===== config.mk =====
export PLATFORM = ihp-sg13g2
export DESIGN_NAME = fetch_stage
export DESIGN_NICKNAME = d
export VERILOG_FILES = /design/src/rtl/fetch_stage.sv
export SDC_FILE = /design/constraint.sdc
export NUM_CORES = 1
export LEC_CHECK = 0
export BUFFER_PORTS_ARGS = -buffer_cell sg13g2_buf_4
export CAP_MARGIN = 40
export CORE_ASPECT_RATIO = 0.6
export CORE_UTILIZATION = 54
export CTS_CLUSTER_DIAMETER = 50
export DETAILED_ROUTE_END_ITERATION = 7
export GPL_ROUTABILITY_DRIVEN = 0
export GPL_TIMING_DRIVEN = 1
export PLACE_DENSITY = 0.8
export SYNTH_ARGS = -nofsm -noshare
export SYNTH_HDL_FRONTEND = slang
export SYNTH_SLANG_ARGS = --single-unit

===== constraint.sdc =====
create_clock -name clk -period 4.8 [get_ports clk]
set_input_delay 0.96 -clock clk [delete_from_list [all_inputs] [get_ports clk]]
set_output_delay 0.96 -clock clk [all_outputs]
set_load 0.01 [all_outputs]

===== src/rtl/fetch_stage.sv =====
// -----------------------------------------------------------------------------
// fetch_stage
//
// Instruction-fetch stage of the pipelined MIPS CPU. Holds the program counter,
// presents it to the instruction memory, captures the returned word into the
// IF/ID pipeline register and selects the next PC from decode-stage control.
// Architectural branch delay slots are honoured: the word fetched while a
// branch/jump sits in ID always enters IF/ID, so nothing is ever flushed.
//
// Parameters
//   RESET_PC  first fetch address after reset
//   IM_WORDS  instruction memory depth in words (address check only)
//
// Ports
//   clk          single clock, rising edge
//   reset        asynchronous, active-high
//   stall        hazard-unit freeze of PC and IF/ID
//   npc_sel      00 PC+4, 01 branch, 10 j/jal, 11 jr/jalr
//   cmp_true     branch condition from the ID comparator
//   jr_target    forwarded rs value for jr/jalr
//   if_instr     instruction word for if_pc (combinational memory)
//   if_pc        current fetch address
//   id_pc        PC of the instruction held in IF/ID
//   id_instr     instruction held in IF/ID
//   id_pc8       id_pc + 8, link value for jal/jalr
//   id_exc_code  fetch exception code of the IF/ID instruction (0 = none)
//
// Build option
//   FETCH_ADDR_CHECK_EN  when defined, misaligned or out-of-range fetches are
//                        captured as a nop tagged with AdEL (code 4). When
//                        undefined, id_exc_code is always 0.
// -----------------------------------------------------------------------------
module fetch_stage #(
  parameter logic [31:0] RESET_PC = 32'h0000_3000,
  parameter int unsigned IM_WORDS = 4096
) (
  input  logic        clk,
  input  logic        reset,
  input  logic        stall,
  input  logic [1:0]  npc_sel,
  input  logic        cmp_true,
  input  logic [31:0] jr_target,
  input  logic [31:0] if_instr,
  output logic [31:0] if_pc,
  output logic [31:0] id_pc,
  output logic [31:0] id_instr,
  output logic [31:0] id_pc8,
  output logic [4:0]  id_exc_code
);

  typedef enum logic [1:0] {
    NPC_SEQ    = 2'b00,
    NPC_BRANCH = 2'b01,
    NPC_JUMP   = 2'b10,
    NPC_JREG   = 2'b11
  } npc_sel_e;

  localparam logic [4:0]  EXC_NONE = 5'd0;
  localparam logic [4:0]  EXC_ADEL = 5'd4;
  localparam logic [31:0] NOP      = 32'h0000_0000;

  npc_sel_e    sel;

  logic [31:0] pc_q,       pc_d;
  logic [31:0] id_pc_q,    id_pc_d;
  logic [31:0] id_instr_q, id_instr_d;
  logic [4:0]  id_exc_q,   id_exc_d;

  logic [31:0] pc_plus4;
  logic [31:0] br_offset;
  logic [31:0] br_target;
  logic [31:0] j_target;
  logic        fetch_fault;

  assign sel = npc_sel_e'(npc_sel);

  // ---------------------------------------------------------------------------
  // Fetch address check
  // ---------------------------------------------------------------------------
`ifdef FETCH_ADDR_CHECK_EN
  // 33-bit bounds so that a memory ending at the top of the address space
  // does not wrap the upper limit to a small value.
  localparam logic [32:0] IM_LO = {1'b0, RESET_PC};
  localparam logic [32:0] IM_HI = IM_LO + (33'(IM_WORDS) << 2);

  always_comb begin
    fetch_fault = 1'b0;
    if (pc_q[1:0] != 2'b00)        fetch_fault = 1'b1;
    if ({1'b0, pc_q} <  IM_LO)     fetch_fault = 1'b1;
    if ({1'b0, pc_q} >= IM_HI)     fetch_fault = 1'b1;
  end
`else
  // Depth only matters to the address check.
  localparam int unsigned unused_im_words = IM_WORDS;

  assign fetch_fault = 1'b0;
`endif

  // ---------------------------------------------------------------------------
  // Next-PC candidates, all relative to the instruction currently in ID
  // ---------------------------------------------------------------------------
  assign pc_plus4  = pc_q + 32'd4;
  assign br_offset = {{14{id_instr_q[15]}}, id_instr_q[15:0], 2'b00};
  assign br_target = id_pc_q + 32'd4 + br_offset;
  assign j_target  = {id_pc_q[31:28], id_instr_q[25:0], 2'b00};

  always_comb begin
    pc_d       = pc_q;
    id_pc_d    = id_pc_q;
    id_instr_d = id_instr_q;
    id_exc_d   = id_exc_q;

    // A stall freezes everything, so a redirect in ID is simply
    // re-evaluated on the first unstalled cycle.
    if (!stall) begin
      unique case (sel)
        NPC_SEQ:    pc_d = pc_plus4;
        NPC_BRANCH: pc_d = cmp_true ? br_target : pc_plus4;
        NPC_JUMP:   pc_d = j_target;
        NPC_JREG:   pc_d = jr_target;
        default:    pc_d = pc_plus4;
      endcase

      // The current fetch always enters IF/ID: it is either the next
      // sequential instruction or the delay slot of the redirect in ID.
      id_pc_d = pc_q;
      if (fetch_fault) begin
        id_instr_d = NOP;
        id_exc_d   = EXC_ADEL;
      end else begin
        id_instr_d = if_instr;
        id_exc_d   = EXC_NONE;
      end
    end
  end

  always_ff @(posedge clk or posedge reset) begin
    if (reset) begin
      pc_q       <= RESET_PC;
      id_pc_q    <= '0;
      id_instr_q <= NOP;
      id_exc_q   <= EXC_NONE;
    end else begin
      pc_q       <= pc_d;
      id_pc_q    <= id_pc_d;
      id_instr_q <= id_instr_d;
      id_exc_q   <= id_exc_d;
    end
  end

  assign if_pc       = pc_q;
  assign id_pc       = id_pc_q;
  assign id_instr    = id_instr_q;
  assign id_exc_code = id_exc_q;
  assign id_pc8      = id_pc_q + 32'd8;

endmodule

==> results.yml, run 1 <==
outcome:
  status: "finished, violations left"
  violations: "max-fanout violations"
finish:
  antenna_cells: 0
  final_common_cell: "buf_4"
  fin_nets: 1212
  layout_common_cells: "197 x buf_4, 101 x o21ai_1, 96 x dfrbpq_1"
  areaGrowthSynthToFinish_pct: 22.20
  register_area_um2: 4703
  nFillCells: 1215
  fin_util_pct: 67.81
  drive_above_1_share_pct: 19.47
  multi_input_area_um2: 7746
power_and_ir_drop:
  cellPowerDensity_nw_per_um2: 187.9
  p_leak_nw: 632.2
  switching_share_pct: 28.71
  p_sw_uw: 913.5
  clockPowerShare_pct: 23.5
  combPwrFrac_pct: 32.9
  sequentialPowerShare_pct: 43.6
  irDropWorstVdd_v: 0.005576
  intPower_mw: 2.268
detailed_routing:
  drcViolationCount: 0
  finalWirelength_um: 35180
  drtIter0Drc: 642
  first_pass_iters: 4
  num_vias: 7282
  wire_per_inst_um: 30.86
  wl_metal3_um: 18040
  wl_metal2_um: 16020
  ant_nets: 0
  wl_metal4_um: 1084
  vias_per_cell: 6.388
global_route:
  grt_overflow: 0
  grt_pass1_vias: 7543
  use_metal4_pct: 0
  top_usage_layer: "Metal2"
  globalRoutemetal2Util_pct: 26.65
  grt_usage_pct: 12.13
  grt_max_degree: 17
  antenna_found_initial: 0
  gr-usage-metal3_pct: 22.16
  grt_pass1_wl_um: 54420
clock_network:
  postCtsSetupBuffers: 0
  clockBufferDepth: 2
  root_buffer: "buf_8"
  clk_pin_slew_ps: 30
  ctsHoldBuffers: 0
  cts_tree: "done"
  insertion_delay_ps: 300
  numCtsBuffers: 17
  cts_sinks: 96
  post_cts_resized: 0
  htreeDepth: 4
logic_synthesis:
  netlist_area_um2: 13850
  synth_cells: 946
  yosysWarnings: 1
  ys_seq_area_share_pct: 33.95
  ys_ff_latch: 96
  synth_compound_gate_area_share_pct: 15.29
  yosys-top-cells-area: "dfrbpq_1 34%, mux2_1 12%, o21ai_1 6.6%, xnor2_1 6.6%, nand2_1 4.7%"
  synth_top_flop_cell: "dfrbpq_1"
  synth-xor-area-share_pct: 9.220
  synthSimpleGateAreaFrac_pct: 19.72
  ys_types: 38
  synth_top_area_share_pct: 33.95
  synth_top_cell_by_area: "dfrbpq_1"
  synth_comb_area_leader: "simple AND/OR/NAND/NOR gates"
  syn_avg_cell_area_um2: 14.65
  synthMuxAreaShare_pct: 11.67
sta:
  timing.setup.tns_ps: 0
  slew_headroom_pct: 84.88
  worst_pin_slew_ps: 379.1
  grt_setup_unrepaired: "no"
  report.final.setup_viol: 0
  hold_viol: 0
  fin_worst_skew_ps: 4.481
  slew_viol_final: 0
  post-route-period-util_pct: 78.49
  max_clock_freq_mhz: 265.4
  drv_fanout: 1
  period_minus_slack_ps: 3767
placed_design:
  hpwlAfterDp_um: 28470
  port_buffers: 197
floorplan:
  die_h_um: 159.1
  fp.dieW_um: 241.8
  core_area_um2: 24970
  initial_core_util_pct: 55.49
  n_tap_cell: 0
  rows: 32
  pin_count: 203
  dieArea_um2: 38460
worst_setup_path:
  reg2regPathDepth: 10
  critPathLaunchType: "register"
  worst-path-max-fanout: 7
  cp-end-kind: "output pin"
  worstPathRequired_ps: 3840
  crit_arrival_ps: 2810
  worstSetupPathType: "reg -> out"
min_path:
  hold_path.class: "reg -> reg"
  min_delay_path_depth: 2
run:
  maxCapViolCount: 0
## worst paths after layout
check / from / endpoint / slack, ps
worst min register to register: id_pc[11] / id_pc[11] / 310
worst max-delay path: id_pc[5] / id_pc8[31] / 1030
max in group asynchronous: reset / id_instr[12] / 2710
min in group asynchronous: reset / id_instr[26] / 1040
worst max register to register: id_pc[2] / if_pc[27] / 2240
worst min-delay path: id_pc[11] / id_pc[11] / 310
## flip-flops by register name, summed over array words and instances, names as in the netlist
register and count:
id_instr 32, id_pc 32, if_pc 32
## worst max-delay path: stages (launching register included)
cell	delay (ps)
dfrbpq_1	250
nand4_1	290
nor3_2	260
and4_2	270
and3_1	190
nand4_1	250
nor2_2	190
nand2b_2	110
nor3_2	280
nand4_1	190
xnor2_1	100
buf_4	120
## metal layers
metal | vias up | share of wire, %
Metal5 | - | 0.080
Metal4 | 6 | 3.1
Metal3 | 244 | 51
Metal2 | 3347 | 46
Metal1 | 3685 | -
## area by class of cell
cell class | count | share of cell area, %
sequential | 96 | 27.78
timing repair buffer | 285 | 20.66
multi-input combinational | 701 | 45.75
clock buffer | 17 | 4.426
tie | 5 | 0.2143
inverter | 36 | 1.168
## cell usage after synthesis (15+ instances only)
library cell	instances
o21ai_1	101
dfrbpq_1	96
nand2_1	90
mux2_1	88
buf_1	80
nor2_1	63
xnor2_1	63
a21oi_1	51
inv_1	35
a22oi_1	27
nor3_1	27
nand3_1	25
xor2_1	25
and2_1	20
a21o_1	18
nand2b_1	18
a221oi_1	15
## per-stage QoR
stage / cells / hold slack, ps / worst slack, ps / cell area (um^2) / power, mW
detailed placement: 1123 / 293.7 / 1333 / 16180 / 2.427
CTS: 1140 / 302.9 / 995.5 / 16930 / 3.182
global route: 1140 / 334.0 / 744.0 / 16930 / 3.331
global placement: 1123 / 288.7 / 1422 / 16180 / 2.403
finish: 1140 / 306.4 / 1033 / 16930 / 3.182
floorplan: 950 / 288.8 / 1869 / 13880 / 2.049
## logic make-up after synthesis
logic type / count (synthesis)
AND/OR/NAND/NOR: 312
multiplexers: 89
flip-flops: 96
AO/OA/AOI/OAI: 212
buffers and inverters: 148
other: 1
XOR/XNOR: 88
## power by group through the flow
stage                     Combinational, mW  Clock, mW  Sequential [mW]
after floorplan                       0.697          0             1.35
after global routing                   1.14      0.783             1.41
final                                  1.05      0.747             1.39
after detailed placement               1.03          0             1.39
after CTS                              1.04      0.751             1.39
after global placement                 1.01          0             1.39
Note: power is estimated with default switching activity, not from simulation.
==> run 2, diff against run 1 <==
--- a/config.mk
+++ b/config.mk
@@ -5,6 +5,7 @@
 export SDC_FILE = /design/constraint.sdc
 export NUM_CORES = 1
 export LEC_CHECK = 0
+export ABC_AREA = 1
 export BUFFER_PORTS_ARGS = -buffer_cell sg13g2_buf_4
 export CAP_MARGIN = 40
 export CORE_ASPECT_RATIO = 0.6
@@ -13,7 +14,7 @@
 export DETAILED_ROUTE_END_ITERATION = 7
 export GPL_ROUTABILITY_DRIVEN = 0
 export GPL_TIMING_DRIVEN = 1
-export PLACE_DENSITY = 0.8
+export PLACE_DENSITY = 0.82
 export SYNTH_ARGS = -nofsm -noshare
 export SYNTH_HDL_FRONTEND = slang
 export SYNTH_SLANG_ARGS = --single-unit
==> constraint.sdc (replaced) <==
create_clock -name clk -period 3.5 [get_ports clk]
set_input_delay 0.7 -clock clk [delete_from_list [all_inputs] [get_ports clk]]
set_output_delay 0.7 -clock clk [all_outputs]
set_load 0.01 [all_outputs]
==> results.yml, run 2 <==
detailed_routing:
  vias_per_cell: 5.990
  wire_per_inst_um: 27.88
  first_pass_iters: 5
  drcViolationCount: 0
  num_vias: 7452
  drtIter0Drc: 505
  finalWirelength_um: 34690
  ant_nets: 0
sta:
  hold_viol: 0
  report.final.setup_viol: 4
  hold_ws_ps: 297.2
  timing.setup.tns_ps: -374.5
  slew_viol_final: 0
  drv_fanout: 1
  max_clock_freq_mhz: 272.9
  worst_pin_slew_ps: 447.9
  post-route-period-util_pct: 104.7
  period_minus_slack_ps: 3664
  worst_slack_ps: -164.3
  fin_worst_skew_ps: 5.361
  slew_headroom_pct: 82.14
  grt_setup_unrepaired: "yes"
finish:
  fin_nets: 1316
  final_common_cell: "buf_4"
  drive_above_1_share_pct: 21.70
  antenna_cells: 0
  layout_common_cells: "198 x buf_4, 185 x buf_1, 112 x nand2_1"
  areaGrowthSynthToFinish_pct: 38.43
  fin_util_pct: 76.50
  nFillCells: 942
logic_synthesis:
  ys_types: 31
  synth-xor-area-share_pct: 11.19
  synth_most_common_cell: "nand2_1"
  synth_comb_area_leader: "simple AND/OR/NAND/NOR gates"
  synth_top_flop_cell: "dfrbpq_1"
  synth_compound_gate_area_share_pct: 16.49
  syn_avg_cell_area_um2: 13.46
  synth_cells: 896
  ys_top_cells_by_count: "118 x nand2_1, 104 x inv_1, 96 x dfrbpq_1, 95 x nor2_1, 80 x o21ai_1"
  ys_seq_area_share_pct: 38.99
  synth_top_area_share_pct: 38.99
  netlist_area_um2: 12060
  ys_ff_latch: 96
  synthMuxAreaShare_pct: 2.407
  synthSimpleGateAreaFrac_pct: 22.02
  yosysWarnings: 1
  synth_top_cell_by_area: "dfrbpq_1"
  yosys-top-cells-area: "dfrbpq_1 39%, xnor2_1 8.3%, nand2_1 7.1%, o21ai_1 6.0%, nor2_1 5.7%"
clock_network:
  htreeDepth: 4
  root_buffer: "buf_8"
  ctsHoldBuffers: 0
  numCtsBuffers: 17
  clk_pin_slew_ps: 30
  cts_tree: "done"
  insertion_delay_ps: 300
  clockBufferDepth: 2
  cts_sinks: 96
global_route:
  grt_pass1_vias: 7154
  grt_usage_pct: 12.42
  grt_max_degree: 17
  antenna_found_initial: 0
  grt_overflow: 0
  grt_pass1_wl_um: 48950
worst_setup_path:
  r2r-start: "if_pc[3]"
  critical_path.startpoint: "id_pc[4]"
  worstPathRequired_ps: 2800
  crit_arrival_ps: 2960
  cp_num_buf_inv: 32
  cpPeakStageDelay_ps: 180
  crit_family: "buffers and inverters"
  path_common_cell: "buf_1"
  worstSetupPathType: "reg -> out"
  worst-path-max-fanout: 2
  crit_slowest_cell: "dfrbpq_2"
  critPathLaunchType: "register"
  cp-end-kind: "output pin"
power_and_ir_drop:
  cellPowerDensity_nw_per_um2: 235.0
  p_leak_nw: 459.9
  p_total_mw: 3.924
  irDropWorstVdd_v: 0.005263
floorplan:
  fp.dieW_um: 227.9
  pin_count: 203
  die_h_um: 150.8
  initial_core_util_pct: 55.26
  core_area_um2: 21830
  dieArea_um2: 34370
  rows: 30
  n_tap_cell: 0
outcome:
  violations: "max-fanout violations, negative setup slack"
  status: "finished, violations left"
min_path:
  min_from: "if_pc[13]"
  hold_path.class: "reg -> reg"
placed_design:
  place_ws_ps: -125.5
  port_buffers: 197
  hpwlAfterDp_um: 25390
run:
  maxCapViolCount: 0
-- run 2: changes by cell type after synthesis, sizes merged, moves of 16 or more --
| cell | previous run | this run |
|---|---|---|
| nand2 | 90 | 127 |
| o21ai | 101 | 80 |
| nor2 | 64 | 101 |
| buf | 112 | 60 |
| nor2b | 4 | 26 |
| inv | 36 | 108 |
| mux2 | 89 | 16 |
| nor3 | 29 | 13 |
-- run 2: worst paths after layout --
path	slack, ps	end	depth (start not counted)
hold / removal	300	id_pc[13]	1
setup / recovery	-160	id_pc8[5]	34
max in group asynchronous	1960	id_pc[17]	5
hold reg to reg	300	id_pc[13]	1
setup reg to reg	390	if_pc[31]	24
min in group asynchronous	690	id_pc[1]	2
-- run 2: what timing repair did --
| item | 4_1_cts | 5_1_grt |
|---|---|---|
| setup buffers | 52 | 91 |
| gates resized for setup | 15 | 9 |
| setup endpoints to repair | 6 | 9 |
| cloned | 0 | 0 |
| pin swaps | 6 | 8 |
-- run 2: per-stage QoR --
step           std cells  area [um^2]
6_report            1244        16700
5_1_grt             1244        16700
4_1_cts             1178        16180
3_5_place_dp        1109        15000
3_3_place_gp        1109        15000
2_1_floorplan        900        12090
-- run 2: report_power, final --
part           internal, mW  total [mW]  switching (mW)
Clock                 0.684        1.02           0.340
Combinational         0.532        1.13           0.597
Sequential             1.64        1.77           0.128
Total                  2.86        3.92            1.07
-- run 2: cell families after synthesis --
logic type,Yosys count
DFF,96
xor gates and xnor gates,93
AOI/OAI and AO/OA,200
buffers and inverters,168
other,1
muxes,16
and+or+nand+nor,322
-- run 2: area by class of cell --
| class | instances | area [um^2] | area share (%) |
|---|---|---|---|
| tie cells | 5 | 36.29 | 0.2173 |
| repair buffers | 387 | 4267 | 25.56 |
| clock buffers | 17 | 749.3 | 4.488 |
| multi-input cells | 631 | 6338 | 37.96 |
| flip-flops and latches | 96 | 4707 | 28.19 |
| inverters | 108 | 600.6 | 3.597 |
-- run 2: layer usage --
layer	GRT usage (%)	wire [um]	vias up
Metal4	0.1191	1775	4
Metal2	29.33	16840	3454
Metal5	0	20	-
Metal3	21.17	16050	305
Metal1	-	-	3689
-- run 2: worst register-to-register path, stage by stage (launching register included) --
cell,delay (ps)
dfrbpq_1,230
nand3_1,180
nor2_2,120
nand2_2,90
nor2_2,80
nand2_2,100
nor3_2,150
nand2_2,80
nor2_2,90
nand2_2,80
nor2_2,80
nand2_2,80
nor2_2,80
nand3_1,200
nor3_2,210
nand4_1,310
nor3_2,190
nand3_1,130
buf_4,110
nor3_2,100
nand3_1,90
nand2_1,60
nor2_2,40
nor2b_2,50
a21oi_2,50
==> run 3, diff against run 2 <==
--- a/config.mk
+++ b/config.mk
@@ -15,6 +15,7 @@
 export GPL_ROUTABILITY_DRIVEN = 0
 export GPL_TIMING_DRIVEN = 1
 export PLACE_DENSITY = 0.82
+export SETUP_SLACK_MARGIN = 0.3
 export SYNTH_ARGS = -nofsm -noshare
 export SYNTH_HDL_FRONTEND = slang
 export SYNTH_SLANG_ARGS = --single-unit
==> results.yml, run 3 (synthesis gave the netlist of run 2 again) <==
outcome:
  status: "finished, violations left"
  violations: "max-fanout violations, negative setup slack"
detailed_routing:
  num_vias: 7465
  first_pass_iters: 5
  wire_per_inst_um: 27.80
  ant_nets: 0
  vias_per_cell: 5.948
  drcViolationCount: 0
  finalWirelength_um: 34890
  drtIter0Drc: 515
global_route:
  grt_pass1_vias: 7154
  grt_pass1_wl_um: 48950
  antenna_found_initial: 0
  grt_max_degree: 17
  grt_usage_pct: 12.42
  grt_overflow: 0
floorplan:
  rows: 30
  dieArea_um2: 34370
  initial_core_util_pct: 55.26
  pin_count: 203
  die_h_um: 150.8
  core_area_um2: 21830
  n_tap_cell: 0
  fp.dieW_um: 227.9
clock_network:
  clk_pin_slew_ps: 30
  cts_tree: "done"
  numCtsBuffers: 17
  cts_sinks: 96
  insertion_delay_ps: 290
  root_buffer: "buf_8"
  htreeDepth: 4
  clockBufferDepth: 2
finish:
  instances_no_fill: 1255
  fin_util_pct: 77.04
  layout_common_cells: "199 x buf_4, 186 x buf_1, 112 x nand2_1"
  final_common_cell: "buf_4"
  fin_nets: 1327
  antenna_cells: 0
  drive_above_1_share_pct: 22.31
  register_area_um2: 4707
  nFillCells: 947
  areaGrowthSynthToFinish_pct: 39.41
  multi_input_area_um2: 6338
power_and_ir_drop:
  cellPowerDensity_nw_per_um2: 233.3
  irDropWorstVdd_v: 0.004145
  p_total_mw: 3.922
  p_leak_nw: 452.0
sta:
  hold_viol: 0
  slew_headroom_pct: 82.20
  drv_fanout: 1
  post-route-period-util_pct: 114.3
  report.final.setup_viol: 6
  worst_slack_ps: -499.5
  period_minus_slack_ps: 3999
  slew_viol_final: 0
  worst_pin_slew_ps: 446.3
  fin_worst_skew_ps: 7.402
  max_clock_freq_mhz: 250.0
  hold_ws_ps: 297.8
  grt_setup_unrepaired: "yes"
worst_setup_path:
  reg2regPathDepth: 25
  r2r-start: "if_pc[3]"
  r2r_slack_ps: 560
  cp-end-kind: "output pin"
  crit_arrival_ps: 3300
  worst-path-max-fanout: 2
  critical_path.startpoint: "id_pc[3]"
  crit_slowest_cell: "dfrbpq_2"
  rr_endpoint: "if_pc[31]"
  path_common_cell: "buf_1"
  critPathLaunchType: "register"
  worstSetupPathType: "reg -> out"
  worstPathRequired_ps: 2800
  cp-endpoint: "id_pc8[5]"
  cpPeakStageDelay_ps: 190
placed_design:
  hpwlAfterDp_um: 25390
  port_buffers: 197
  dp_cells: 1109
min_path:
  hold_path.class: "reg -> reg"
run:
  maxCapViolCount: 0
==> run 3: power by group <==
part	switching, mW	internal [mW]	total (mW)
Clock	0.334	0.683	1.02
Sequential	0.128	1.64	1.77
Combinational	0.600	0.534	1.13
Total	1.06	2.86	3.92
==> run 3: repair_timing <==
action / 4_1_cts / 5_1_grt
endpoints found under the setup margin: 7 / 14
setup buffers: 52 / 77
hold buffers: 0 / 0
resized for setup: 16 / 18
pin swaps: 6 / 8
==> run 3: worst max-delay path, delay by kind of cell, from the launching register on <==
kind / cells / cell delay, ps
buffers and inverters: 36 / 2640
DFF: 1 / 190
xor gates and xnor gates: 1 / 110
and+or+nand+nor: 1 / 50
==> run 3: layout make-up <==
type                    count  area share (%)
clock buffers              17           4.456
inverters                 108           3.571
multi-input cells         631           37.69
flip-flops and latches     96           27.99
tie cells                   5          0.2158
repair buffers            398           26.08
==> run 3: per-layer routing <==
layer | global-route usage (%) | part of all wire (%) | up-vias | routed length, um
Metal1 | - | - | 3703 | -
Metal2 | 29.33 | 49 | 3466 | 16980
Metal3 | 21.17 | 46 | 294 | 16010
Metal4 | 0.1191 | 5.4 | 2 | 1891
Metal5 | 0 | 0.020 | - | 7
==> run 3: worst min path at each step <==
stage                   start         to  depth (start not counted)
floorplan           if_pc[13]  id_pc[13]                          1
global placement    if_pc[13]  id_pc[13]                          1
detailed placement  if_pc[13]  id_pc[13]                          1
CTS                 if_pc[13]  id_pc[13]                          1
global route        if_pc[13]  id_pc[13]                          1
finish              if_pc[13]  id_pc[13]                          1
==> run 3: per-stage QoR <==
step / worst slack (ps) / instance area [um^2] / setup TNS [ps]
6_report: -499.5 / 16820 / -1876
5_1_grt: -674.5 / 16820 / -3817
4_1_cts: -69.06 / 16180 / -125.7
3_5_place_dp: -125.5 / 15000 / -213.4
3_3_place_gp: 11.35 / 15000 / 0
2_1_floorplan: 324.2 / 12090 / 0
